This run uses the ASAP7 PDK with modified .lib files. The gates' delay, capacitance and power values were changed, so the results differ from those of the original ASAP7. The other PDK files (.lef, .gds, wire RC) are unchanged.

### src/rtl/iterative_shift_unit.sv
// Multi-cycle sll/srl/sra sequencer: applies the total shift as 0..3-bit steps,
// one per clock, with sign fill for arithmetic right shifts and a start/busy/done handshake.
module iterative_shift_unit #(
    parameter int WIDTH    = 32,
    parameter int SHAMT_W  = 5,
    parameter int STEP_MAX = 3
) (
    input  logic               clk,
    input  logic               rst,
    input  logic               start,
    input  logic [WIDTH-1:0]   operand,
    input  logic [SHAMT_W-1:0] shamt,
    input  logic               shift_left,
    input  logic               arith,
    output logic               busy,
    output logic               done,
    output logic [WIDTH-1:0]   result
);

    typedef enum logic [1:0] {
        ST_IDLE  = 2'd0,
        ST_SHIFT = 2'd1,
        ST_DONE  = 2'd2
    } state_t;

    state_t             state_r;
    state_t             state_s;
    logic [WIDTH-1:0]   data_r;
    logic [SHAMT_W-1:0] rem_r;
    logic               left_r;
    logic               arith_r;
    logic               sign_r;
    logic [WIDTH-1:0]   result_r;
    logic               busy_r;
    logic               done_r;

    logic               accept_s;
    logic [1:0]         step_s;
    logic [SHAMT_W-1:0] rem_next_s;
    logic               finish_s;
    logic               fill_s;
    logic [WIDTH-1:0]   shifted_s;

    // One 0..3-bit step; right shifts insert the fill bit into vacated top positions.
    function automatic logic [WIDTH-1:0] step_shift(
        input logic [WIDTH-1:0] d,
        input logic [1:0]       amt,
        input logic             left,
        input logic             fill
    );
        logic [WIDTH-1:0] r;
        case (amt)
            2'd0:    r = d;
            2'd1:    r = left ? {d[WIDTH-2:0], 1'b0}   : {fill, d[WIDTH-1:1]};
            2'd2:    r = left ? {d[WIDTH-3:0], 2'b00}  : {{2{fill}}, d[WIDTH-1:2]};
            2'd3:    r = left ? {d[WIDTH-4:0], 3'b000} : {{3{fill}}, d[WIDTH-1:3]};
            default: r = d;
        endcase
        return r;
    endfunction

    // Step selection and the next data/remaining values for the SHIFT state.
    always_comb begin
        accept_s   = start && ((state_r == ST_IDLE) || (state_r == ST_DONE));
        if (rem_r > SHAMT_W'(STEP_MAX)) begin
            step_s = 2'(STEP_MAX);
        end else begin
            step_s = rem_r[1:0];
        end
        rem_next_s = rem_r - {{(SHAMT_W-2){1'b0}}, step_s};
        finish_s   = (rem_next_s == {SHAMT_W{1'b0}});
        // Fill comes from the sign latched at acceptance, never from the shifting data.
        fill_s     = arith_r && !left_r && sign_r;
        shifted_s  = step_shift(data_r, step_s, left_r, fill_s);
    end

    // Next-state logic.
    always_comb begin
        state_s = state_r;
        case (state_r)
            ST_IDLE: begin
                if (start) begin
                    state_s = ST_SHIFT;
                end else begin
                    state_s = ST_IDLE;
                end
            end
            ST_SHIFT: begin
                if (finish_s) begin
                    state_s = ST_DONE;
                end else begin
                    state_s = ST_SHIFT;
                end
            end
            ST_DONE: begin
                if (start) begin
                    state_s = ST_SHIFT;
                end else begin
                    state_s = ST_IDLE;
                end
            end
            default: state_s = ST_IDLE;
        endcase
    end

    // State register with busy/done registered from the next state.
    always_ff @(posedge clk or posedge rst) begin
        if (rst) begin
            state_r <= ST_IDLE;
            busy_r  <= 1'b0;
            done_r  <= 1'b0;
        end else begin
            state_r <= state_s;
            busy_r  <= (state_s == ST_SHIFT);
            done_r  <= (state_s == ST_DONE);
        end
    end

    // Operand capture, stepping datapath and result update on the edge entering DONE.
    always_ff @(posedge clk or posedge rst) begin
        if (rst) begin
            data_r   <= {WIDTH{1'b0}};
            rem_r    <= {SHAMT_W{1'b0}};
            left_r   <= 1'b0;
            arith_r  <= 1'b0;
            sign_r   <= 1'b0;
            result_r <= {WIDTH{1'b0}};
        end else if (accept_s) begin
            data_r   <= operand;
            rem_r    <= shamt;
            left_r   <= shift_left;
            arith_r  <= arith;
            sign_r   <= operand[WIDTH-1];
        end else if (state_r == ST_SHIFT) begin
            data_r <= shifted_s;
            rem_r  <= rem_next_s;
            if (finish_s) begin
                result_r <= shifted_s;
            end
        end
    end

    assign busy   = busy_r;
    assign done   = done_r;
    assign result = result_r;

endmodule

### config.mk
export PLATFORM = asap7
export DESIGN_NAME = iterative_shift_unit
export DESIGN_NICKNAME = d
export VERILOG_FILES = /design/src/rtl/iterative_shift_unit.sv
export SDC_FILE = /design/constraint.sdc
export NUM_CORES = 1
export LEC_CHECK = 0
export BUFFER_PORTS_ARGS = -buffer_cell BUFx2_ASAP7_75t_R
export CAP_MARGIN = 20
export CORE_MARGIN = 1.5
export CORE_UTILIZATION = 40
export CORNER = TC
export DETAILED_ROUTE_END_ITERATION = 16
export MAX_ROUTING_LAYER = M5
export SETUP_SLACK_MARGIN = 50.0
export SLEW_MARGIN = 30
export SYNTH_ARGS = -nofsm -noshare
export SYNTH_HDL_FRONTEND = slang
export SYNTH_SLANG_ARGS = --single-unit
export TC_NLDM_LIB_FILES = /design/modified/asap7sc7p5t_AO_RVT_TT_nldm_211120.lib /design/modified/asap7sc7p5t_INVBUF_RVT_TT_nldm_220122.lib /design/modified/asap7sc7p5t_OA_RVT_TT_nldm_211120.lib /design/modified/asap7sc7p5t_SIMPLE_RVT_TT_nldm_211120.lib /design/modified/asap7sc7p5t_SEQ_RVT_TT_nldm_220123.lib
### constraint.sdc
# times in ps, capacitances in fF
create_clock -name clk -period 460 [get_ports clk]
set_input_delay 92 -clock clk [delete_from_list [all_inputs] [get_ports clk]]
set_output_delay 92 -clock clk [all_outputs]
set_load 0.5 [all_outputs]
### asap7_excerpts/config.mk
# Some lines of asap7/config.mk
# A value set with ?= is a default, which the design's own settings replace.
export DONT_USE_CELLS          = *x1p*_ASAP7* *xp*_ASAP7*
export DONT_USE_CELLS          += SDF* ICG*
export PLACE_DENSITY ?= 0.60
export MIN_ROUTING_LAYER       ?= M2
export MIN_CLK_ROUTING_LAYER   ?= M4
export MAX_ROUTING_LAYER       ?= M7
### asap7_excerpts/tech.lef
# Some lines of asap7/lef/asap7_tech_1x_201209.lef
LAYER M2
  TYPE ROUTING ;
  DIRECTION HORIZONTAL ;
  WIDTH 0.018 ;
  PITCH 0.045 0.036 ;
END M2
LAYER M3
  TYPE ROUTING ;
  DIRECTION VERTICAL ;
  PITCH 0.036 ;
  WIDTH 0.018 ;
END M3
LAYER M4
  TYPE ROUTING ;
  DIRECTION HORIZONTAL ;
  PITCH 0.048 ;
  WIDTH 0.024 ;
END M4
LAYER M5
  TYPE ROUTING ;
  DIRECTION VERTICAL ;
  PITCH 0.048 ;
  WIDTH 0.024 ;
END M5
LAYER M6
  TYPE ROUTING ;
  DIRECTION HORIZONTAL ;
  PITCH 0.064 ;
  WIDTH 0.032 ;
END M6
LAYER M7
  TYPE ROUTING ;
  DIRECTION VERTICAL ;
  PITCH 0.064 ;
  WIDTH 0.032 ;
  TYPE ROUTING ;
  DIRECTION VERTICAL ;
END M7
# Some lines of asap7/lef/asap7sc7p5t_28_R_1x_220121a.lef
SITE asap7sc7p5t
  CLASS CORE ;
  SIZE 0.054 BY 0.270 ;
END asap7sc7p5t
### asap7_excerpts/setRC.tcl
# Some lines of asap7/setRC.tcl
# Resistance in kohm and capacitance in fF, per um of wire. Final timing uses extracted values instead.
set_layer_rc -layer M2 -resistance 4.62311E-02 -capacitance 1.84542E-01
set_layer_rc -layer M3 -resistance 3.63251E-02 -capacitance 1.53955E-01
set_layer_rc -layer M4 -resistance 2.03083E-02 -capacitance 1.89434E-01
set_layer_rc -layer M5 -resistance 1.93005E-02 -capacitance 1.71593E-01
set_layer_rc -layer M6 -resistance 1.18619E-02 -capacitance 1.76146E-01
set_layer_rc -layer M7 -resistance 1.25311E-02 -capacitance 1.47030E-01
set_wire_rc -signal -resistance 3.23151E-02 -capacitance 1.73323E-01
set_wire_rc -clock -resistance 5.13971E-02 -capacitance 1.44549E-01
### asap7_excerpts/modified/cells.lib
/* modified .lib: these are not the original PDK's values */
/* Excerpt of the modified library that the flow read. It holds, for a selection of cell families,
   the type with the most total area after synthesis (run 1). Some cells of the worst setup path
   after synthesis (run 1) are included. Some of that path's arcs have their delay table, with only
   the index points near the path's slews and loads. Where several tables fit an arc's edges, the
   slowest sets its delay; tables that set no delay on this path are left out. Further tables are
   examples, with their first few index points only. All files have the units and conditions of the
   first. Other cells, attributes and tables are omitted. */
/* /design/modified/asap7sc7p5t_AO_RVT_TT_nldm_211120.lib (modified) */
library (asap7sc7p5t_AO_RVT_TT_nldm_211120) {
  delay_model : table_lookup;
  capacitive_load_unit (1,ff);
  leakage_power_unit : "1pW";
  time_unit : "1ps";
  voltage_unit : "1V";
  input_threshold_pct_fall : 50;
  input_threshold_pct_rise : 50;
  nom_voltage : 0.7;
  output_threshold_pct_fall : 50;
  output_threshold_pct_rise : 50;
  slew_lower_threshold_pct_fall : 10;
  slew_lower_threshold_pct_rise : 10;
  slew_upper_threshold_pct_fall : 90;
  slew_upper_threshold_pct_rise : 90;
  lu_table_template (delay_template_7x7_x1) {
    variable_1 : input_net_transition;
    variable_2 : total_output_net_capacitance;
  }
  cell (AO222x2_ASAP7_75t_R) {
    area : 0.17496;
    leakage_power () {
      value : 274.833;
    }
    pin (Y) {
      direction : output;
      function : "(A1 * A2) + (B1 * B2) + (C1 * C2)";
    }
    pin (A1) {
      direction : input;
      capacitance : 0.558918;
    }
    pin (A2) {
      direction : input;
      capacitance : 0.524959;
    }
    pin (B1) {
      direction : input;
      capacitance : 0.555286;
    }
    pin (B2) {
      direction : input;
      capacitance : 0.509027;
    }
    pin (C1) {
      direction : input;
      capacitance : 0.600927;
    }
    pin (C2) {
      direction : input;
      capacitance : 0.556703;
    }
  }
  cell (AOI221x1_ASAP7_75t_R) {
    area : 0.20412;
    pin (Y) {
      direction : output;
      function : "(!A1 * !B1 * !C) + (!A1 * !B2 * !C) + (!A2 * !B1 * !C) + (!A2 * !B2 * !C)";
      timing () {
        related_pin : "B2";
        timing_sense : negative_unate;
        timing_type : combinational;
        when : "(A1 * !A2 * B1 * !C)";
        cell_fall (delay_template_7x7_x1) {
          index_1 ("20, 40");
          index_2 ("0.72, 1.44");
          values ( \
            "20.1906, 25.5279", \
            "24.7873, 30.7728" \
          );
        }
      }
    }
    pin (A1) {
      direction : input;
      capacitance : 0.899923;
    }
    pin (A2) {
      direction : input;
      capacitance : 0.852171;
    }
    pin (B1) {
      direction : input;
      capacitance : 0.899599;
    }
    pin (B2) {
      direction : input;
      capacitance : 0.857927;
    }
    pin (C) {
      direction : input;
      capacitance : 0.886639;
    }
  }
}
/* /design/modified/asap7sc7p5t_INVBUF_RVT_TT_nldm_220122.lib (modified) */
library (asap7sc7p5t_INVBUF_RVT_TT_nldm_211120) {
  lu_table_template (delay_template_7x7_x1) {
    variable_1 : input_net_transition;
    variable_2 : total_output_net_capacitance;
  }
  cell (BUFx2_ASAP7_75t_R) {
    area : 0.0729;
    leakage_power () {
      value : 160.983;
    }
    pin (Y) {
      direction : output;
      function : "A";
    }
    pin (A) {
      direction : input;
      capacitance : 0.582364;
    }
  }
  cell (BUFx3_ASAP7_75t_R) {
    area : 0.08748;
    pin (Y) {
      direction : output;
      function : "A";
      timing () {
        related_pin : "A";
        timing_sense : positive_unate;
        timing_type : combinational;
        cell_rise (delay_template_7x7_x1) {
          index_1 ("20, 40, 80");
          index_2 ("2.88, 5.76, 11.52");
          values ( \
            "23.226, 27.5002, 35.4564", \
            "28.6304, 32.9761, 41.0326", \
            "35.9633, 40.3493, 48.412" \
          );
        }
      }
    }
    pin (A) {
      direction : input;
      capacitance : 0.686253;
    }
  }
  cell (INVx1_ASAP7_75t_R) {
    area : 0.04374;
    leakage_power () {
      value : 82.8773;
    }
    pin (Y) {
      direction : output;
      function : "!A";
      timing () {
        related_pin : "A";
        timing_sense : negative_unate;
        timing_type : combinational;
        cell_rise (delay_template_7x7_x1) {
          index_1 ("40, 80");
          index_2 ("0.72, 1.44, 2.88");
          values ( \
            "19.1417, 25.2523, 34.448", \
            "25.7222, 34.3104, 47.2637" \
          );
        }
      }
    }
    pin (A) {
      direction : input;
      capacitance : 0.663323;
    }
  }
}
/* /design/modified/asap7sc7p5t_OA_RVT_TT_nldm_211120.lib (modified) */
library (asap7sc7p5t_OA_RVT_TT_nldm_211120) {
  lu_table_template (delay_template_7x7_x1) {
    variable_1 : input_net_transition;
    variable_2 : total_output_net_capacitance;
  }
  power_lut_template (power_template_7x7_x1) {
    variable_1 : input_transition_time;
    variable_2 : total_output_net_capacitance;
  }
  cell (OA211x2_ASAP7_75t_R) {
    area : 0.11664;
    pin (Y) {
      direction : output;
      function : "(A1 * B * C) + (A2 * B * C)";
      timing () {
        related_pin : "B";
        timing_sense : positive_unate;
        timing_type : combinational;
        when : "(A1 * A2 * C)";
        cell_fall (delay_template_7x7_x1) {
          index_1 ("40, 80, 160");
          index_2 ("1.44, 2.88");
          values ( \
            "49.1596, 53.2487", \
            "63.5073, 67.7098", \
            "85.3633, 90.1313" \
          );
        }
      }
    }
    pin (A1) {
      direction : input;
      capacitance : 0.390474;
    }
    pin (A2) {
      direction : input;
      capacitance : 0.413526;
    }
    pin (B) {
      direction : input;
      capacitance : 0.31505;
    }
    pin (C) {
      direction : input;
      capacitance : 0.323563;
    }
  }
  cell (OA21x2_ASAP7_75t_R) {
    area : 0.10206;
    leakage_power () {
      value : 193.826;
    }
    pin (Y) {
      direction : output;
      function : "(A1 * B) + (A2 * B)";
      internal_power () {
        related_pin : "B";
        when : "(!A1 * A2)";
        rise_power (power_template_7x7_x1) {
          index_1 ("5, 10");
          index_2 ("1.44, 2.88, 5.76");
          values ( \
            "0.185363, 0.19432, 0.203408", \
            "0.181411, 0.190098, 0.199419" \
          );
        }
      }
    }
    pin (A1) {
      direction : input;
      capacitance : 0.443747;
    }
    pin (A2) {
      direction : input;
      capacitance : 0.467913;
    }
    pin (B) {
      direction : input;
      capacitance : 0.458123;
    }
  }
}
/* /design/modified/asap7sc7p5t_SIMPLE_RVT_TT_nldm_211120.lib (modified) */
library (asap7sc7p5t_SIMPLE_RVT_TT_nldm_211120) {
  lu_table_template (delay_template_7x7_x1) {
    variable_1 : input_net_transition;
    variable_2 : total_output_net_capacitance;
  }
  power_lut_template (power_template_7x7_x1) {
    variable_1 : input_transition_time;
    variable_2 : total_output_net_capacitance;
  }
  cell (AND2x2_ASAP7_75t_R) {
    area : 0.08748;
    leakage_power () {
      value : 208.203;
    }
    pin (Y) {
      direction : output;
      function : "(A * B)";
    }
    pin (A) {
      direction : input;
      capacitance : 0.526825;
    }
    pin (B) {
      direction : input;
      capacitance : 0.573691;
    }
  }
  cell (AND3x2_ASAP7_75t_R) {
    area : 0.10206;
    pin (Y) {
      direction : output;
      function : "(A * B * C)";
      timing () {
        related_pin : "A";
        timing_sense : positive_unate;
        timing_type : combinational;
        cell_rise (delay_template_7x7_x1) {
          index_1 ("40, 80");
          index_2 ("2.88, 5.76");
          values ( \
            "38.9351, 45.6085", \
            "47.0549, 53.8488" \
          );
        }
      }
    }
    pin (A) {
      direction : input;
      capacitance : 0.643599;
    }
    pin (B) {
      direction : input;
      capacitance : 0.600377;
    }
    pin (C) {
      direction : input;
      capacitance : 0.636684;
    }
  }
  cell (NAND2x1_ASAP7_75t_R) {
    area : 0.08748;
    leakage_power () {
      value : 134.116;
    }
    pin (Y) {
      direction : output;
      function : "(!A) + (!B)";
      timing () {
        related_pin : "A";
        timing_sense : negative_unate;
        timing_type : combinational;
        cell_rise (delay_template_7x7_x1) {
          index_1 ("5, 10");
          index_2 ("0.72, 1.44");
          values ( \
            "12.0374, 15.4759", \
            "14.0273, 17.5786" \
          );
        }
      }
      internal_power () {
        related_pin : "B";
        rise_power (power_template_7x7_x1) {
          index_1 ("5, 10, 20");
          index_2 ("0.72, 1.44, 2.88");
          values ( \
            "0.131849, 0.137093, 0.141341", \
            "0.126662, 0.130771, 0.135524", \
            "0.12153, 0.124657, 0.129393" \
          );
        }
      }
    }
    pin (A) {
      direction : input;
      capacitance : 1.16842;
    }
    pin (B) {
      direction : input;
      capacitance : 1.16859;
    }
  }
  cell (NOR2x1_ASAP7_75t_R) {
    area : 0.08748;
    leakage_power () {
      value : 146.892;
    }
    pin (Y) {
      direction : output;
      function : "(!A * !B)";
      timing () {
        related_pin : "A";
        timing_sense : negative_unate;
        timing_type : combinational;
        cell_rise (delay_template_7x7_x1) {
          index_1 ("5, 10");
          index_2 ("0.72, 1.44");
          values ( \
            "9.59102, 12.4904", \
            "11.1448, 14.0671" \
          );
        }
      }
    }
    pin (A) {
      direction : input;
      capacitance : 0.89121;
    }
    pin (B) {
      direction : input;
      capacitance : 0.90529;
    }
  }
  cell (OR3x1_ASAP7_75t_R) {
    area : 0.08748;
    leakage_power () {
      value : 124.471;
    }
    pin (Y) {
      direction : output;
      function : "(A) + (B) + (C)";
      timing () {
        related_pin : "A";
        timing_sense : positive_unate;
        timing_type : combinational;
        cell_rise (delay_template_7x7_x1) {
          index_1 ("5, 10");
          index_2 ("0.72, 1.44");
          values ( \
            "14.103, 17.3469", \
            "15.8792, 19.117" \
          );
        }
      }
    }
    pin (A) {
      direction : input;
      capacitance : 0.567849;
    }
    pin (B) {
      direction : input;
      capacitance : 0.53094;
    }
    pin (C) {
      direction : input;
      capacitance : 0.531214;
    }
  }
  cell (TIEHIx1_ASAP7_75t_R) {
    area : 0.04374;
    leakage_power () {
      value : 1.36786;
    }
    pin (H) {
      direction : output;
      function : "1";
    }
  }
}
/* /design/modified/asap7sc7p5t_SEQ_RVT_TT_nldm_220123.lib (modified) */
library (asap7sc7p5t_SEQ_RVT_TT_nldm_220123) {
  lu_table_template (delay_template_7x7) {
    variable_1 : input_net_transition;
    variable_2 : total_output_net_capacitance;
  }
  power_lut_template (passive_power_template_7x1) {
    variable_1 : input_transition_time;
  }
  cell (DFFASRHQNx1_ASAP7_75t_R) {
    area : 0.37908;
    leakage_power () {
      value : 349.152;
    }
    pin (QN) {
      direction : output;
      function : "IQN";
      timing () {
        related_pin : "CLK";
        timing_sense : non_unate;
        timing_type : rising_edge;
        cell_fall (delay_template_7x7) {
          index_1 ("5, 10");
          index_2 ("1.44, 2.88, 5.76, 11.52");
          values ( \
            "70.3409, 81.3315, 97.5808, 123.735", \
            "72.4281, 83.4239, 99.6731, 125.833" \
          );
        }
      }
    }
    pin (CLK) {
      direction : input;
      capacitance : 0.527705;
      internal_power () {
        when : "(!D * !RESETN * !SETN * !QN)";
        rise_power (passive_power_template_7x1) {
          index_1 ("5, 10, 20");
          values ( \
            "0.202931, 0.200722, 0.197013" \
          );
        }
      }
    }
    pin (D) {
      direction : input;
      capacitance : 0.640314;
    }
    pin (RESETN) {
      direction : input;
      capacitance : 0.843361;
    }
    pin (SETN) {
      direction : input;
      capacitance : 1.23057;
    }
    ff (IQN,IQNN) {
      clear : "!SETN";
      clocked_on : "CLK";
      next_state : "!D";
      preset : "!RESETN";
    }
  }
}
# results with the modified .lib
# After elaboration in Yosys (flattened, before gate mapping)
# Cells that the tools add are included.
# W data, S select, Z words.
word_totals:
  register_bits: 76
  input_bits: 42
  output_inout_bits: 34
op_classes:
  add_sub_neg: 1
  n_lt_le_gt_ge: 1
  n_eq_ne: 7
  n_mux: 12
  bitwise: 1
  reduce_logical: 11
op_table:
  columns: ["cell", "count"]
  rows:
  - ["$mux W32", 5]
  - ["$pmux W32 S4", 1]
  - ["$mux W5", 2]
  - ["$eq A2 B2 Y1 const B", 4]
  - ["$eq A2 B1 Y1 const B", 3]
  - ["$gt A5 B2 Y1 const B", 1]
  - ["$logic_not A5 Y1", 1]
  - ["$sub A5 B2 Y5", 1]
  - ["$logic_not A2 Y1", 2]
  - ["$mux W2", 2]
  - ["$pmux W2 S2", 1]
  - ["$logic_and A1 B1 Y1", 3]
  - ["$reduce_and A3 Y1", 1]
  - ["$reduce_bool A2 Y1", 1]
  - ["$reduce_or A2 Y1", 1]
  - ["$logic_not A1 Y1", 1]
  - ["$logic_or A1 B1 Y1", 1]
  - ["$mux W1", 1]
  - ["$not A1 Y1", 1]

# Depth between registers and ports, before layout
# Gate-level depths: netlist (run 1).
depth:
  word_depth: 7
  ltp_mapped: 7

# Least setup slack after synthesis (run 1)
# OpenSTA, ideal clock, no wires.
synth_path:
  kind: "register to register"
  startpoint: "register rem_r[0]"
  endpoint: "register result_r[1] (netlist: result[1])"
  arrival_ps: 283.7
  required_ps: 425.5
  path_slack_ps: 141.8
  path_stages_with_launch: 7
  path_buffers: 1
  period_less_slack_ps: 318.2
  cell_sequence: "DFFASRHQNx1 > INVx1 > AND3x2 > BUFx3 > AOI221x1 > OA211x2 > AOI21x1"
synth_via:
  elab_chain_cells: 5
  elab_cells_between_ends: 10
  classes_between: "add/sub (1); order compare (1); eq/ne (3); mux (2); reduce/logical (3)"
synth_lines:
  columns: ["item", "line", "rtl"]
  rows:
  - ["start, declared", "29", "logic [SHAMT_W-1:0] rem_r;"]
  - ["start signal, assigned", "123", "rem_r <= {SHAMT_W{1'b0}};"]
  - ["start signal, assigned", "130", "rem_r <= shamt;"]
  - ["start signal, assigned", "136", "rem_r <= rem_next_s;"]
  - ["$gt A5 B2 Y1", "65", "if (rem_r > SHAMT_W'(STEP_MAX)) begin"]
  - ["$mux W2", "65", null]
  - ["$sub A5 B2 Y5", "70", "rem_next_s = rem_r - {{(SHAMT_W-2){1'b0}}, step_s};"]
  - ["$logic_not A5 Y1", "71", "finish_s = (rem_next_s == {SHAMT_W{1'b0}});"]
  - ["$reduce_and A3 Y1 (no line)", null, null]
  - ["end signal, assigned", "127", "result_r <= {WIDTH{1'b0}};"]
  - ["end signal, assigned", "138", "result_r <= shifted_s;"]
  - ["end, declared", "33", "logic [WIDTH-1:0] result_r;"]
# Parallel ways exist; a longest one is shown, timed or not.
# A chain may end at the register's enable or synchronous reset.

# Worst setup path in the final report (run 1)
layout_path:
  startpoint: "register rem_r[0]"
  endpoint: "register data_r[24]"
layout_via:
  elab_chain_cells: 6
  elab_cells_between_ends: 9
  classes_between: "order compare (1); eq/ne (3); mux (4); reduce/logical (1)"
layout_lines:
  columns: ["item", "line", "rtl"]
  rows:
  - ["$gt A5 B2 Y1", "65", null]
  - ["$mux W2 (*)", "65", null]
  - ["$eq A2 B2 Y1, or another cell as far along", "52", "case (amt)"]
  - ["$pmux W32 S4 (*)", "52", null]
  - ["$mux W32 (*)", "134", "end else if (state_r == ST_SHIFT) begin"]
  - ["$mux W32 (*)", "128", "end else if (accept_s) begin"]
  - ["end signal, assigned", "122", "data_r <= {WIDTH{1'b0}};"]
  - ["end signal, assigned", "129", "data_r <= operand;"]
  - ["end signal, assigned", "135", "data_r <= shifted_s;"]
  - ["end, declared", "28", "logic [WIDTH-1:0] data_r;"]
# Every way passes the cells marked *; elsewhere a longest branch is shown, timed or not. The select of a mux whose other input is x is not followed.

# Use of the excerpt's cells after synthesis (run 1)
synth_cell_usage:
  columns: ["cell", "count", "total_area_um2"]
  rows:
  - ["DFFASRHQNx1", 74, 28.052]
  - ["OA21x2", 99, 10.104]
  - ["NAND2x1", 43, 3.762]
  - ["AO222x2", 21, 3.674]
  - ["INVx1", 77, 3.368]
  - ["AND2x2", 32, 2.799]
  - ["NOR2x1", 29, 2.537]
  - ["OA211x2", 21, 2.449]
  - ["BUFx2", 32, 2.333]
  - ["OR3x1", 25, 2.187]
  - ["BUFx3", 8, 0.700]
  - ["AND3x2", 2, 0.204]
  - ["AOI221x1", 1, 0.204]
  - ["TIEHIx1", 1, 0.044]
  - ["other types (20)", 103, 13.209]
  - ["total", 568, 75.626]

# Cell delays on the worst setup path before layout (run 1)
# OpenSTA, ideal clock, no wires.
synth_path_start:
  kind: "register to register"
  launch_clock_arrival_ps: 0.0
synth_arcs:
  columns: ["cell", "arc", "edge_in_out", "in_slew_ps", "output_load_fF", "arc_delay_ps"]
  rows:
  - ["DFFASRHQNx1", "CLK -> QN", "rise -> fall", 0.0, 4.67, 89.4]
  - ["INVx1", "A -> Y", "fall -> rise", 60.0, 2.29, 36.3]
  - ["AND3x2", "A -> Y", "rise -> rise", 42.4, 3.03, 39.8]
  - ["BUFx3", "A -> Y", "rise -> rise", 21.0, 6.43, 28.7]
  - ["AOI221x1", "B2 -> Y", "rise -> fall", 23.5, 1.21, 24.7]
  - ["OA211x2", "B -> Y", "fall -> fall", 41.5, 1.16, 48.9]
  - ["AOI21x1", "B -> Y", "fall -> rise", 15.1, 0.64, 16.0]
synth_path_end:
  arrival_ps: 283.7
  required_ps: 425.5
  path_slack_ps: 141.8

# results with the modified .lib
==> summary.md, run 1 <==
| Metric | Value |
|---|---|
| Final worst slack | 79.68 ps |
| MaxCap Viol Count | 0 |
| Syn-to-layout area delta | 14.85% |
| P per Cell Area | about 18,000 nW/um^2 |
| DR iter-0 viols | 165 |
| CTS tree | built |
| Clock Pin Slew Worst Setup and Hold Paths | 27 ps |
| Clk sinks | 74 |
| Residual DRC count | 0 |
| Worst Hold Margin | 31.15 ps |
| Die area | 280.6 um^2 |
| Number of I/O pins | 76 |
| Wire length per cell | approximately 2.3 um |
| Synth warn | 1 |
| First-pass GRT wire length | between 2 and 3 mm |
| Switching part of the total power | 43.24% |
| Die Y | 16.75 um |
| Slew margin rel. | a little under half |
| Total wire length | 1.812 mm |
| Core ar. | 185.2 um^2 |
| Tot GR Track Use | 10.02% |
| Worst path cell trace | INVx1 > OR3x1 > NAND2x1 > AO221x1 > OA21x2 |
| Slew Viols, Final | 0 |
| Port Buffers | 75 |
| Hold Vio Cnt, Final | 0 |
| Combinational Power Share | 67.1% |
| ANT cells | 0 |
| Worst hold path class | in -> async |
| Synth Cell Area | about 76 um^2 |
| Arr. time, crit path | between 400 and 500 ps |
| Seq/Total Area, Yosys | 37.09% |
| Fin Clk Skew | 4.631 ps |
| Post-Route Setup TNS | 0 ps |
| CP max-delay cell | DFFASRHQNx1 |
| CTS Buf Count | 9 |
| Fin crit share | roughly 83% |
| Gpl congestion | 0.6363 |
| Non-filler instance count after layout | approximately 800 |
| GRT Residual Overflow | 0 |
| Vias | 5,868 |
| Bufs on Longest Clock Path | 2 |
| Async SR Flop Fraction | 100.0% |
| Synth Register Bits | 74 |
| Min Clock Period, post-route | 380.3 ps |
| Final instance area | 86.85 um^2 |
| Max incr delay on CP | 102 ps |
| RSZ-0062 raised after global routing | no |
| Placed inst area | 84.35 um^2 |
| PostCTS Resize Cnt | 0 |
| Mean Syn Cell Area | ~0.13 um^2 |
| # hold bufs at CTS | 0 |
| Synth unique cells | 34 |
| Max Clock Freq | 2629 MHz |
| Setup-failing EPs final | 0 |
| Total power | 1.553 mW |
| Startpoint types | flop |
| WP data required | 505 ps |
| Top cell type's share of synthesized area | 37.09% |
| Cells after synthesis | approximately 570 |
| Die width | 16.75 um |
| Register area | 28.05 um^2 |
| Setup crit end kind | flop |
| Clock latency on the worst-skew pair | 66 ps |
| CTS Root Cell | BUFx4 |
| Status | complete, no violations |
| FILL cells | around 1,000 |
| Dpl ws | about 87 ps |
| Most used DFF post-synth | DFFASRHQNx1 |
| Lkg Pwr | between 70 and 80 nW |
| Htree depth | 3 |
| Delay-heaviest family, CP | simple AND/OR/NAND/NOR gates |
| Area contributors post-synth | DFFASRHQNx1 (37%), OA21x2 (13%), NAND2x1 (5.0%), AO222x2 (4.9%), AOI21x1 (4.6%) |
| Area leader, netlist | DFFASRHQNx1 |
| Max VDD drop | 5.397 mV |
| Rows | 50 |
| Number of buffers added for setup after CTS | 0 |
| Vias per cell | roughly 7.3 |
| Multi-input logic area | ~40 um^2 |
| Crit Path Category | reg -> reg |
| WP buf/inv | 1 |
| Final Net Count | 736 |
| Largest net degree at the start of global routing | 103 |
| Starting Density | between 40% and 50% |
| Vias in the first global route | 5,269 |
| Util after Layout | a little under half |
| Clock share of power | 9.4% |
| DPL Wire Length | 1.317 mm |
| Int Pwr | 881.3 uW |
| Slew of the pin with the lowest slew margin | 172.2 ps |
| Share of layout cells above drive strength 1 | 42.20% |
| Antenna viol nets, final | 0 |
| Detailed Routing Iterations Pass 1 | 4 |
| Psw | 671.5 uW |
| Most frequent cells after synthesis | OA21x2 (99), INVx1 (77), DFFASRHQNx1 (74), NAND2x1 (43) |
| Top fanout value on the critical path | 22 |
| Placed cells | slightly below 800 |
| Most frequent cell after synthesis | OA21x2 |
| Sequential power share | 23.6% |
## flip-flops by register name, summed over array words and instances, names as in the netlist
name	count
done	1
arith_r	1
state_r	1
result	32
sign_r	1
rem_r	5
left_r	1
data_r	32
## power groups by stage
stage | clock, mW | combinational [mW] | sequential, mW
CTS | 0.149 | 1.04 | 0.366
global route | 0.155 | 1.09 | 0.373
finish | 0.145 | 1.04 | 0.366
floorplan | 0 | 0.924 | 0.355
global placement | 0 | 1.03 | 0.369
detailed placement | 0 | 1.04 | 0.371
## path summary, 6_finish.rpt
kind	startpoint	depth (start not counted)	slack [ps]	to
worst max-delay path	rem_r[0]	5	80	data_r[24]
worst min-delay path	rst	2	31	result[10]
worst max register to register	rem_r[0]	5	80	data_r[24]
worst min register to register	result[20]	1	72	result[20]
max in group asynchronous	rst	4	318	data_r[28]
min in group clk	shamt[4]	3	39	rem_r[4]
## worst register-to-register path: stages (launching register included)
cell	delay (ps)
DFFASRHQNx1	102
INVx1	38
OR3x1	44
NAND2x1	82
AO221x1	69
OA21x2	24
## cell usage in the layout, fill, tap and decap left out, types with 2 or more instances in the layout
master,instances
AND2x2,32
AND3x2,2
AO21x1,13
AO221x1,23
AO222x2,21
AOI211x1,2
AOI21x1,30
BUFx10,2
BUFx2,76
BUFx3,6
BUFx4,9
BUFx6f,5
DFFASRHQNx1,74
INVx1,76
INVx3,3
NAND2x1,43
NOR2x1,29
OA211x2,21
OA21x2,99
OA22x2,3
OA33x2,6
OAI21x1,4
OAI22x1,4
OR2x2,4
OR3x1,25
TIEHIx1,74
## logic make-up (layout without fill, tap and decap cells)
family | Yosys count | in the layout | synth area share [%]
compound gates | 231 | 231 | 36.63
buf+inv | 123 | 181 | 9.813
other cells | 1 | 74 | 0.05784
flops | 74 | 74 | 37.09
simple gates | 139 | 139 | 16.41
## per-layer routing
metal  up-vias  wire length [um]  GRT usage, %
M1        2191                 -             -
M2        3240               758         19.50
M3         390               778         13.52
M4          47               212         2.562
M5           0                63         2.333
M6           0                 0             -
M7           -                 0             -
## layout make-up
type	count	share of cell area, %
repair buffers	87	8.041
multi-input cells	370	46.18
flip-flops and latches	74	32.30
well taps	100	3.357
clock buffers	14	2.249
inverters	78	3.979
tie cells	74	3.727
clock inverters	2	0.1679
(Power assumes the default switching activity.)
==> run 2, diff against run 1 <==
clock period = 342 ps   (was 460 ps; I/O delays follow)
# results with the modified .lib
==> summary.md, run 2 (synthesis results as in run 1) <==
| Metric | Value |
|---|---|
| Crit path to | data_r[23] |
| WL M3 | 925 um (+19%) |
| Port Buffers | 75 (unchanged) |
| Htree depth | 3 (unchanged) |
| Number of I/O pins | 76 (unchanged) |
| Final Net Count | 788 (+7.1%) |
| Post-Route Setup TNS | 0 ps (unchanged) |
| Tot GR Track Use | 11.04% (+1.0 points) |
| Startpoint types | flop |
| WP data required | 388 ps (-118 ps) |
| CTS tree | built |
| ANT cells | 0 (unchanged) |
| Most common cell after layout, fill and taps aside | OA21x2 |
| Most frequent cells in the layout | OA21x2 (99), BUFx2 (75), DFFASRHQNx1 (74), TIEHIx1 (74), INVx1 (73) |
| CTS Buf Count | 9 (unchanged) |
| Slew margin rel. | 62.68% (+16 points) |
| Setup-failing EPs final | 0 (unchanged) |
| Hold Vio Cnt, Final | 0 (unchanged) |
| Slew of the pin with the lowest slew margin | 119.4 ps (-52.74 ps) |
| Final instance area | 96.29 um^2 (+11%) |
| Die Y | 16.75 um (unchanged) |
| RR Startpoint | left_r |
| Setup crit end kind | flop |
| Residual DRC count | 0 (unchanged) |
| P per Cell Area | 24,680 nW/um^2 (+38%) |
| R2r setup slk | 21 ps (-59 ps) |
| R2r worst-path depth | 7 (+2) |
| Clk sinks | 74 (unchanged) |
| M4 Wirelength | 226 um (+6.6%) |
| Die width | 16.75 um (unchanged) |
| Min Clock Period, post-route | 321.2 ps (-59.16 ps) |
| Placed inst area | 87.28 um^2 (+3.5%) |
| Share of layout cells above drive strength 1 | 50.33% (+8.1 points) |
| Worst hold path class | in -> async |
| GRT Residual Overflow | 0 (unchanged) |
| Reg-to-reg endpoint | data_r[23] |
| DR iter-0 viols | 179 (+8.5%) |
| Max VDD drop | 6.201 mV (+15%) |
| Vias per cell | 7.374 (+0.40%) |
| M2 Wirelength | 821 um (+8.3%) |
| Final worst slack | 20.84 ps (-58.84 ps) |
| Antenna viol nets, final | 0 (unchanged) |
| First-pass GRT wire length | 3.027 mm (+8.2%) |
| Clock Pin Slew Worst Setup and Hold Paths | 27 ps (about the same) |
| FILL cells | 1,007 (-3.2%) |
| Worst Hold Margin | 10.95 ps (-20.20 ps) |
| Bufs on Longest Clock Path | 2 (unchanged) |
| Vias in the first global route | 5,644 (+7.1%) |
| Fin crit share | 93.91% (+11 points) |
| Top fanout value on the critical path | 13 (-41%) |
| Max Clock Freq | 3114 MHz (+18%) |
| Total power | 2.376 mW (+53%) |
| Detailed Routing Iterations Pass 1 | 4 (unchanged) |
| Rows | 50 (unchanged) |
| RSZ-0062 raised after global routing | yes |
| Fin Clk Skew | 5.626 ps (+0.9953 ps) |
| Starting Density | 40.84% (unchanged) |
| Worst setup startpoint | left_r |
| Wire length per cell | 2.397 um (+5.7%) |
| Slew Viols, Final | 0 (unchanged) |
| Gpl congestion | 0.6064 (-4.7%) |
| Dpl ws | 6.524 ps (-80.85 ps) |
| Total wire length | 2.040 mm (+13%) |
| DPL Wire Length | 1.390 mm (+5.6%) |
| CTS Root Cell | BUFx4 |
| Syn-to-layout area delta | 27.32% |
| Status | complete, no violations |
| Die area | 280.6 um^2 (unchanged) |
| Vias | 6,275 (+6.9%) |
| Arr. time, crit path | 367 ps (-59 ps) |
| Core ar. | 185.2 um^2 (unchanged) |
| MaxCap Viol Count | 0 (unchanged) |
| Crit Path Category | reg -> reg |
| Largest net degree at the start of global routing | 49 (-52%) |
| Lkg Pwr | 91.83 nW (+26%) |
| Clock latency on the worst-skew pair | 68 ps (about the same) |
-- run 2: changes by cell type in the layout (fill, tap and decap cells not counted), moves of 4 or more --
cell | previous run | this run
NAND2x1 | 43 | 22
AND2x2 | 32 | 28
BUFx12f | 1 | 5
NOR2x1 | 29 | 25
NAND2x2 | 0 | 24
NOR2x2 | 0 | 4
AND2x4 | 0 | 4
BUFx6f | 5 | 22
BUFx4f | 1 | 6
BUFx3 | 6 | 25
-- run 2: worst max-delay path: stages, from the launching register on --
cell	delay (ps)
DFFASRHQNx1	90
BUFx10	40
BUFx6f	28
NAND2x2	20
OA21x2	26
AO222x2	33
AO221x1	36
OA21x2	23
-- run 2: power breakdown --
part / switching (mW) / internal [mW] / leakage (nW)
Sequential: 0.151 / 0.357 / 16.4
Clock: 0.0997 / 0.113 / 3.85
Combinational: 0.779 / 0.877 / 71.5
-- run 2: timing repair --
item,CTS,global route
pin swaps,28,10
hold buffers,0,0
endpoints found under the hold margin,0,0
cloned,8,5
resized for setup,38,39
setup endpoints to repair,65,66
setup buffers,15,6
-- run 2: through the flow --
step           std cells  util (%)
2_1_floorplan        641         -
3_3_place_gp         801     47.13
3_5_place_dp         801     47.13
4_1_cts              840     50.48
5_1_grt              851     52.00
6_report             851     52.00
-- run 2: metal layers --
metal  GRT usage [%]  up-vias  part of all wire [%]
M5             2.633        0                   3.3
M7                 -        -                     0
M4             2.327       50                    11
M6                 -        0                     0
M3             16.03      455                    45
M2             20.54     3470                    40
M1                 -     2300                     -
-- run 2: layout make-up --
| type | count | area (um^2) | area share (%) |
|---|---|---|---|
| Multi-Input combinational cell | 374 | 42.78 | 44.43 |
| Sequential cell | 74 | 28.05 | 29.13 |
| Timing Repair Buffer | 135 | 13.38 | 13.90 |
| Inverter | 78 | 3.543 | 3.680 |
| Tie cell | 74 | 3.237 | 3.362 |
| Tap cell | 100 | 2.916 | 3.028 |
| Clock buffer | 15 | 2.304 | 2.392 |
| Clock inverter | 1 | 0.07290 | 0.07571 |
-- run 2: how the worst min path moves through the flow --
| stage | startpoint | end | slack, ps | cells past startpoint |
|---|---|---|---|---|
| 3_3_place_gp | result[1] | result[1] | 73 | 1 |
| 3_5_place_dp | result[20] | result[20] | 74 | 1 |
| 4_1_cts | rst | result[10] | 12 | 2 |
| 5_1_grt | rst | result[10] | 9 | 2 |
| 6_report | rst | result[10] | 11 | 2 |
| 2_1_floorplan | result[20] | result[20] | 70 | 1 |
==> run 3, diff against run 2 <==
RECOVER_POWER = 100   (was default)
# results with the modified .lib
==> summary.md, run 3 (synthesis results as in run 1) <==
| Metric | Value |
|---|---|
| Residual DRC count | 0 (unchanged) |
| RR Startpoint | left_r |
| Delay-heaviest family, CP | compound AO/OA/AOI/OAI gates |
| # hold bufs at CTS | 0 (unchanged) |
| Sequential power share | 21.4% (about the same) |
| Hold Path Origin | shamt[4] |
| Arr. time, crit path | 373 ps (+6 ps) |
| Starting Density | 40.84% (unchanged) |
| Final Net Count | 788 (unchanged) |
| Lkg Pwr | 89.40 nW (-2.6%) |
| Worst setup startpoint | left_r |
| CTS tree | built |
| Port Buffers | 75 (unchanged) |
| Min Clock Period, post-route | 326.4 ps (+5.193 ps) |
| WP data required | 389 ps (about the same) |
| GRT Residual Overflow | 0 (unchanged) |
| Setup-failing EPs final | 0 (unchanged) |
| Final instance area | 95.41 um^2 (-0.91%) |
| Multi-input logic area | 42.53 um^2 (-0.58%) |
| Crit Path Category | reg -> reg |
| Most common cell after layout, fill and taps aside | OA21x2 |
| Total wire length | 2.051 mm (+0.54%) |
| Antenna viol nets, final | 0 (unchanged) |
| RSZ-0062 raised after global routing | yes |
| Share of layout cells above drive strength 1 | 49.40% (-0.93 points) |
| Most frequent cells in the layout | OA21x2 (99), BUFx2 (83), INVx1 (75), DFFASRHQNx1 (74), TIEHIx1 (74) |
| Worst path cell trace | BUFx2 > BUFx6f > BUFx6f > NAND2x1 > OA21x2 > AO222x2 > AO221x1 > OA21x2 |
| ANT cells | 0 (unchanged) |
| Vias in the first global route | 5,644 (unchanged) |
| Switching part of the total power | 43.31% (about the same) |
| Slew of the pin with the lowest slew margin | 314.6 ps (+195.2 ps) |
| Clock latency on the worst-skew pair | 68 ps (about the same) |
| Dpl ws | 6.524 ps (unchanged) |
| Gpl congestion | 0.6064 (unchanged) |
| Util after Layout | 51.53% (-0.47 points) |
| Int Pwr | 1.335 mW (-0.84%) |
| Setup crit end kind | flop |
| Bufs on Longest Clock Path | 2 (unchanged) |
| Placed inst area | 87.28 um^2 (unchanged) |
| Status | complete, no violations |
| Slew Viols, Final | 0 (unchanged) |
| Max incr delay on CP | 90 ps (about the same) |
| Die width | 16.75 um (unchanged) |
| Rows | 50 (unchanged) |
| Core ar. | 185.2 um^2 (unchanged) |
| Clk sinks | 74 (unchanged) |
| Register area | 28.05 um^2 (unchanged) |
| Htree depth | 3 (unchanged) |
| DR iter-0 viols | 190 (+6.1%) |
| Die Y | 16.75 um (unchanged) |
| CTS Root Cell | BUFx4 |
| FILL cells | 1,017 (+0.99%) |
| Max VDD drop | 6.108 mV (-1.5%) |
| Tot GR Track Use | 11.04% (unchanged) |
| Wire length per cell | 2.410 um (+0.54%) |
| CP max-delay cell | DFFASRHQNx1 |
| P per Cell Area | 24,690 nW/um^2 (about the same) |
| Syn-to-layout area delta | 26.16% |
| MaxCap Viol Count | 0 (unchanged) |
| Top fanout value on the critical path | 7 (-6) |
| Slew margin rel. | 1.686% (-61 points) |
| Number of I/O pins | 76 (unchanged) |
| Psw | 1.020 mW (-0.88%) |
| Startpoint types | flop |
| Max Clock Freq | 3064 MHz (-1.6%) |
| Final worst slack | 15.64 ps (-5.193 ps) |
| Vias | 6,328 (+0.84%) |
| Clock share of power | 9.0% (about the same) |
| Post-Route Setup TNS | 0 ps (unchanged) |
| Vias per cell | 7.436 (+0.84%) |
| Fin Clk Skew | 5.240 ps (-0.3861 ps) |
| Worst hold path class | in -> reg |
| Largest net degree at the start of global routing | 49 (unchanged) |
| Clock Pin Slew Worst Setup and Hold Paths | 26 ps (about the same) |
| Hold Vio Cnt, Final | 0 (unchanged) |
| Fin crit share | 95.43% (+1.5 points) |
| First-pass GRT wire length | 3.027 mm (unchanged) |
| WP buf/inv | 3 (+1) |
| DPL Wire Length | 1.390 mm (unchanged) |
| Combinational Power Share | 69.6% (about the same) |
| Detailed Routing Iterations Pass 1 | 4 (unchanged) |
| CTS Buf Count | 9 (unchanged) |
| Die area | 280.6 um^2 (unchanged) |
==> run 3: changes by cell type in the layout (fill, tap and decap cells not counted) <==
| cell | previous run | this run |
|---|---|---|
| BUFx10 | 4 | 3 |
| BUFx3 | 25 | 22 |
| OR3x1 | 22 | 23 |
| BUFx6f | 22 | 19 |
| NAND2x1 | 22 | 26 |
| BUFx2 | 75 | 83 |
| NAND2x2 | 24 | 20 |
| INVx2 | 2 | 1 |
| INVx1 | 73 | 75 |
| INVx3 | 3 | 2 |
| BUFx12f | 5 | 4 |
| OR3x2 | 3 | 2 |
==> run 3: metrics by stage <==
step | hold WS, ps | cells | power (mW)
floorplan | 70.33 | 641 | 1.755
global placement | 72.93 | 801 | 1.949
detailed placement | 74.07 | 801 | 1.962
CTS | 11.65 | 840 | 2.279
global route | 11.05 | 851 | 2.447
finish | 14.86 | 851 | 2.356
==> run 3: worst paths after layout <==
| check | depth (start not counted) | endpoint | slack (ps) |
|---|---|---|---|
| max | 8 | data_r[12] | 16 |
| min | 3 | rem_r[4] | 15 |
| max reg2reg | 8 | data_r[12] | 16 |
| min reg2reg | 1 | result[1] | 74 |
| max in group asynchronous | 3 | left_r | 57 |
| min in group asynchronous | 2 | result[10] | 64 |
==> run 3: power groups by stage <==
stage                     clock (mW)  sequential, mW  combinational [mW]
after floorplan                    0           0.481                1.27
after global placement             0           0.495                1.45
after detailed placement           0           0.497                1.46
after CTS                      0.216           0.493                1.57
after global routing           0.223           0.513                1.71
final                          0.212           0.504                1.64
==> run 3: layout make-up <==
type	instances	area share (%)
timing repair buffer	135	13.42
inverter	78	3.667
sequential	74	29.40
multi-input combinational	374	44.58
tap	100	3.056
clock buffer	15	2.414
tie	74	3.392
clock inverter	1	0.07641
==> run 3: tightest hold or removal path, delay by kind of cell <==
kind | cells | cell delay [ps]
AOI/OAI and AO/OA | 1 | 10
buffers and inverters | 2 | 25
==> run 3: metal layers <==
metal	track usage (%)	routed length, um
M2	20.54	834
M3	16.03	936
M4	2.327	213
M5	2.633	68
M6	-	0
M7	-	0
==> run 3: what timing repair did <==
item	4_1_cts	5_1_grt
pin swaps	28	10
setup endpoints to repair	65	66
cloned	8	5
hold endpoints to repair	0	0
setup buffers	15	6
gates resized for setup	38	39
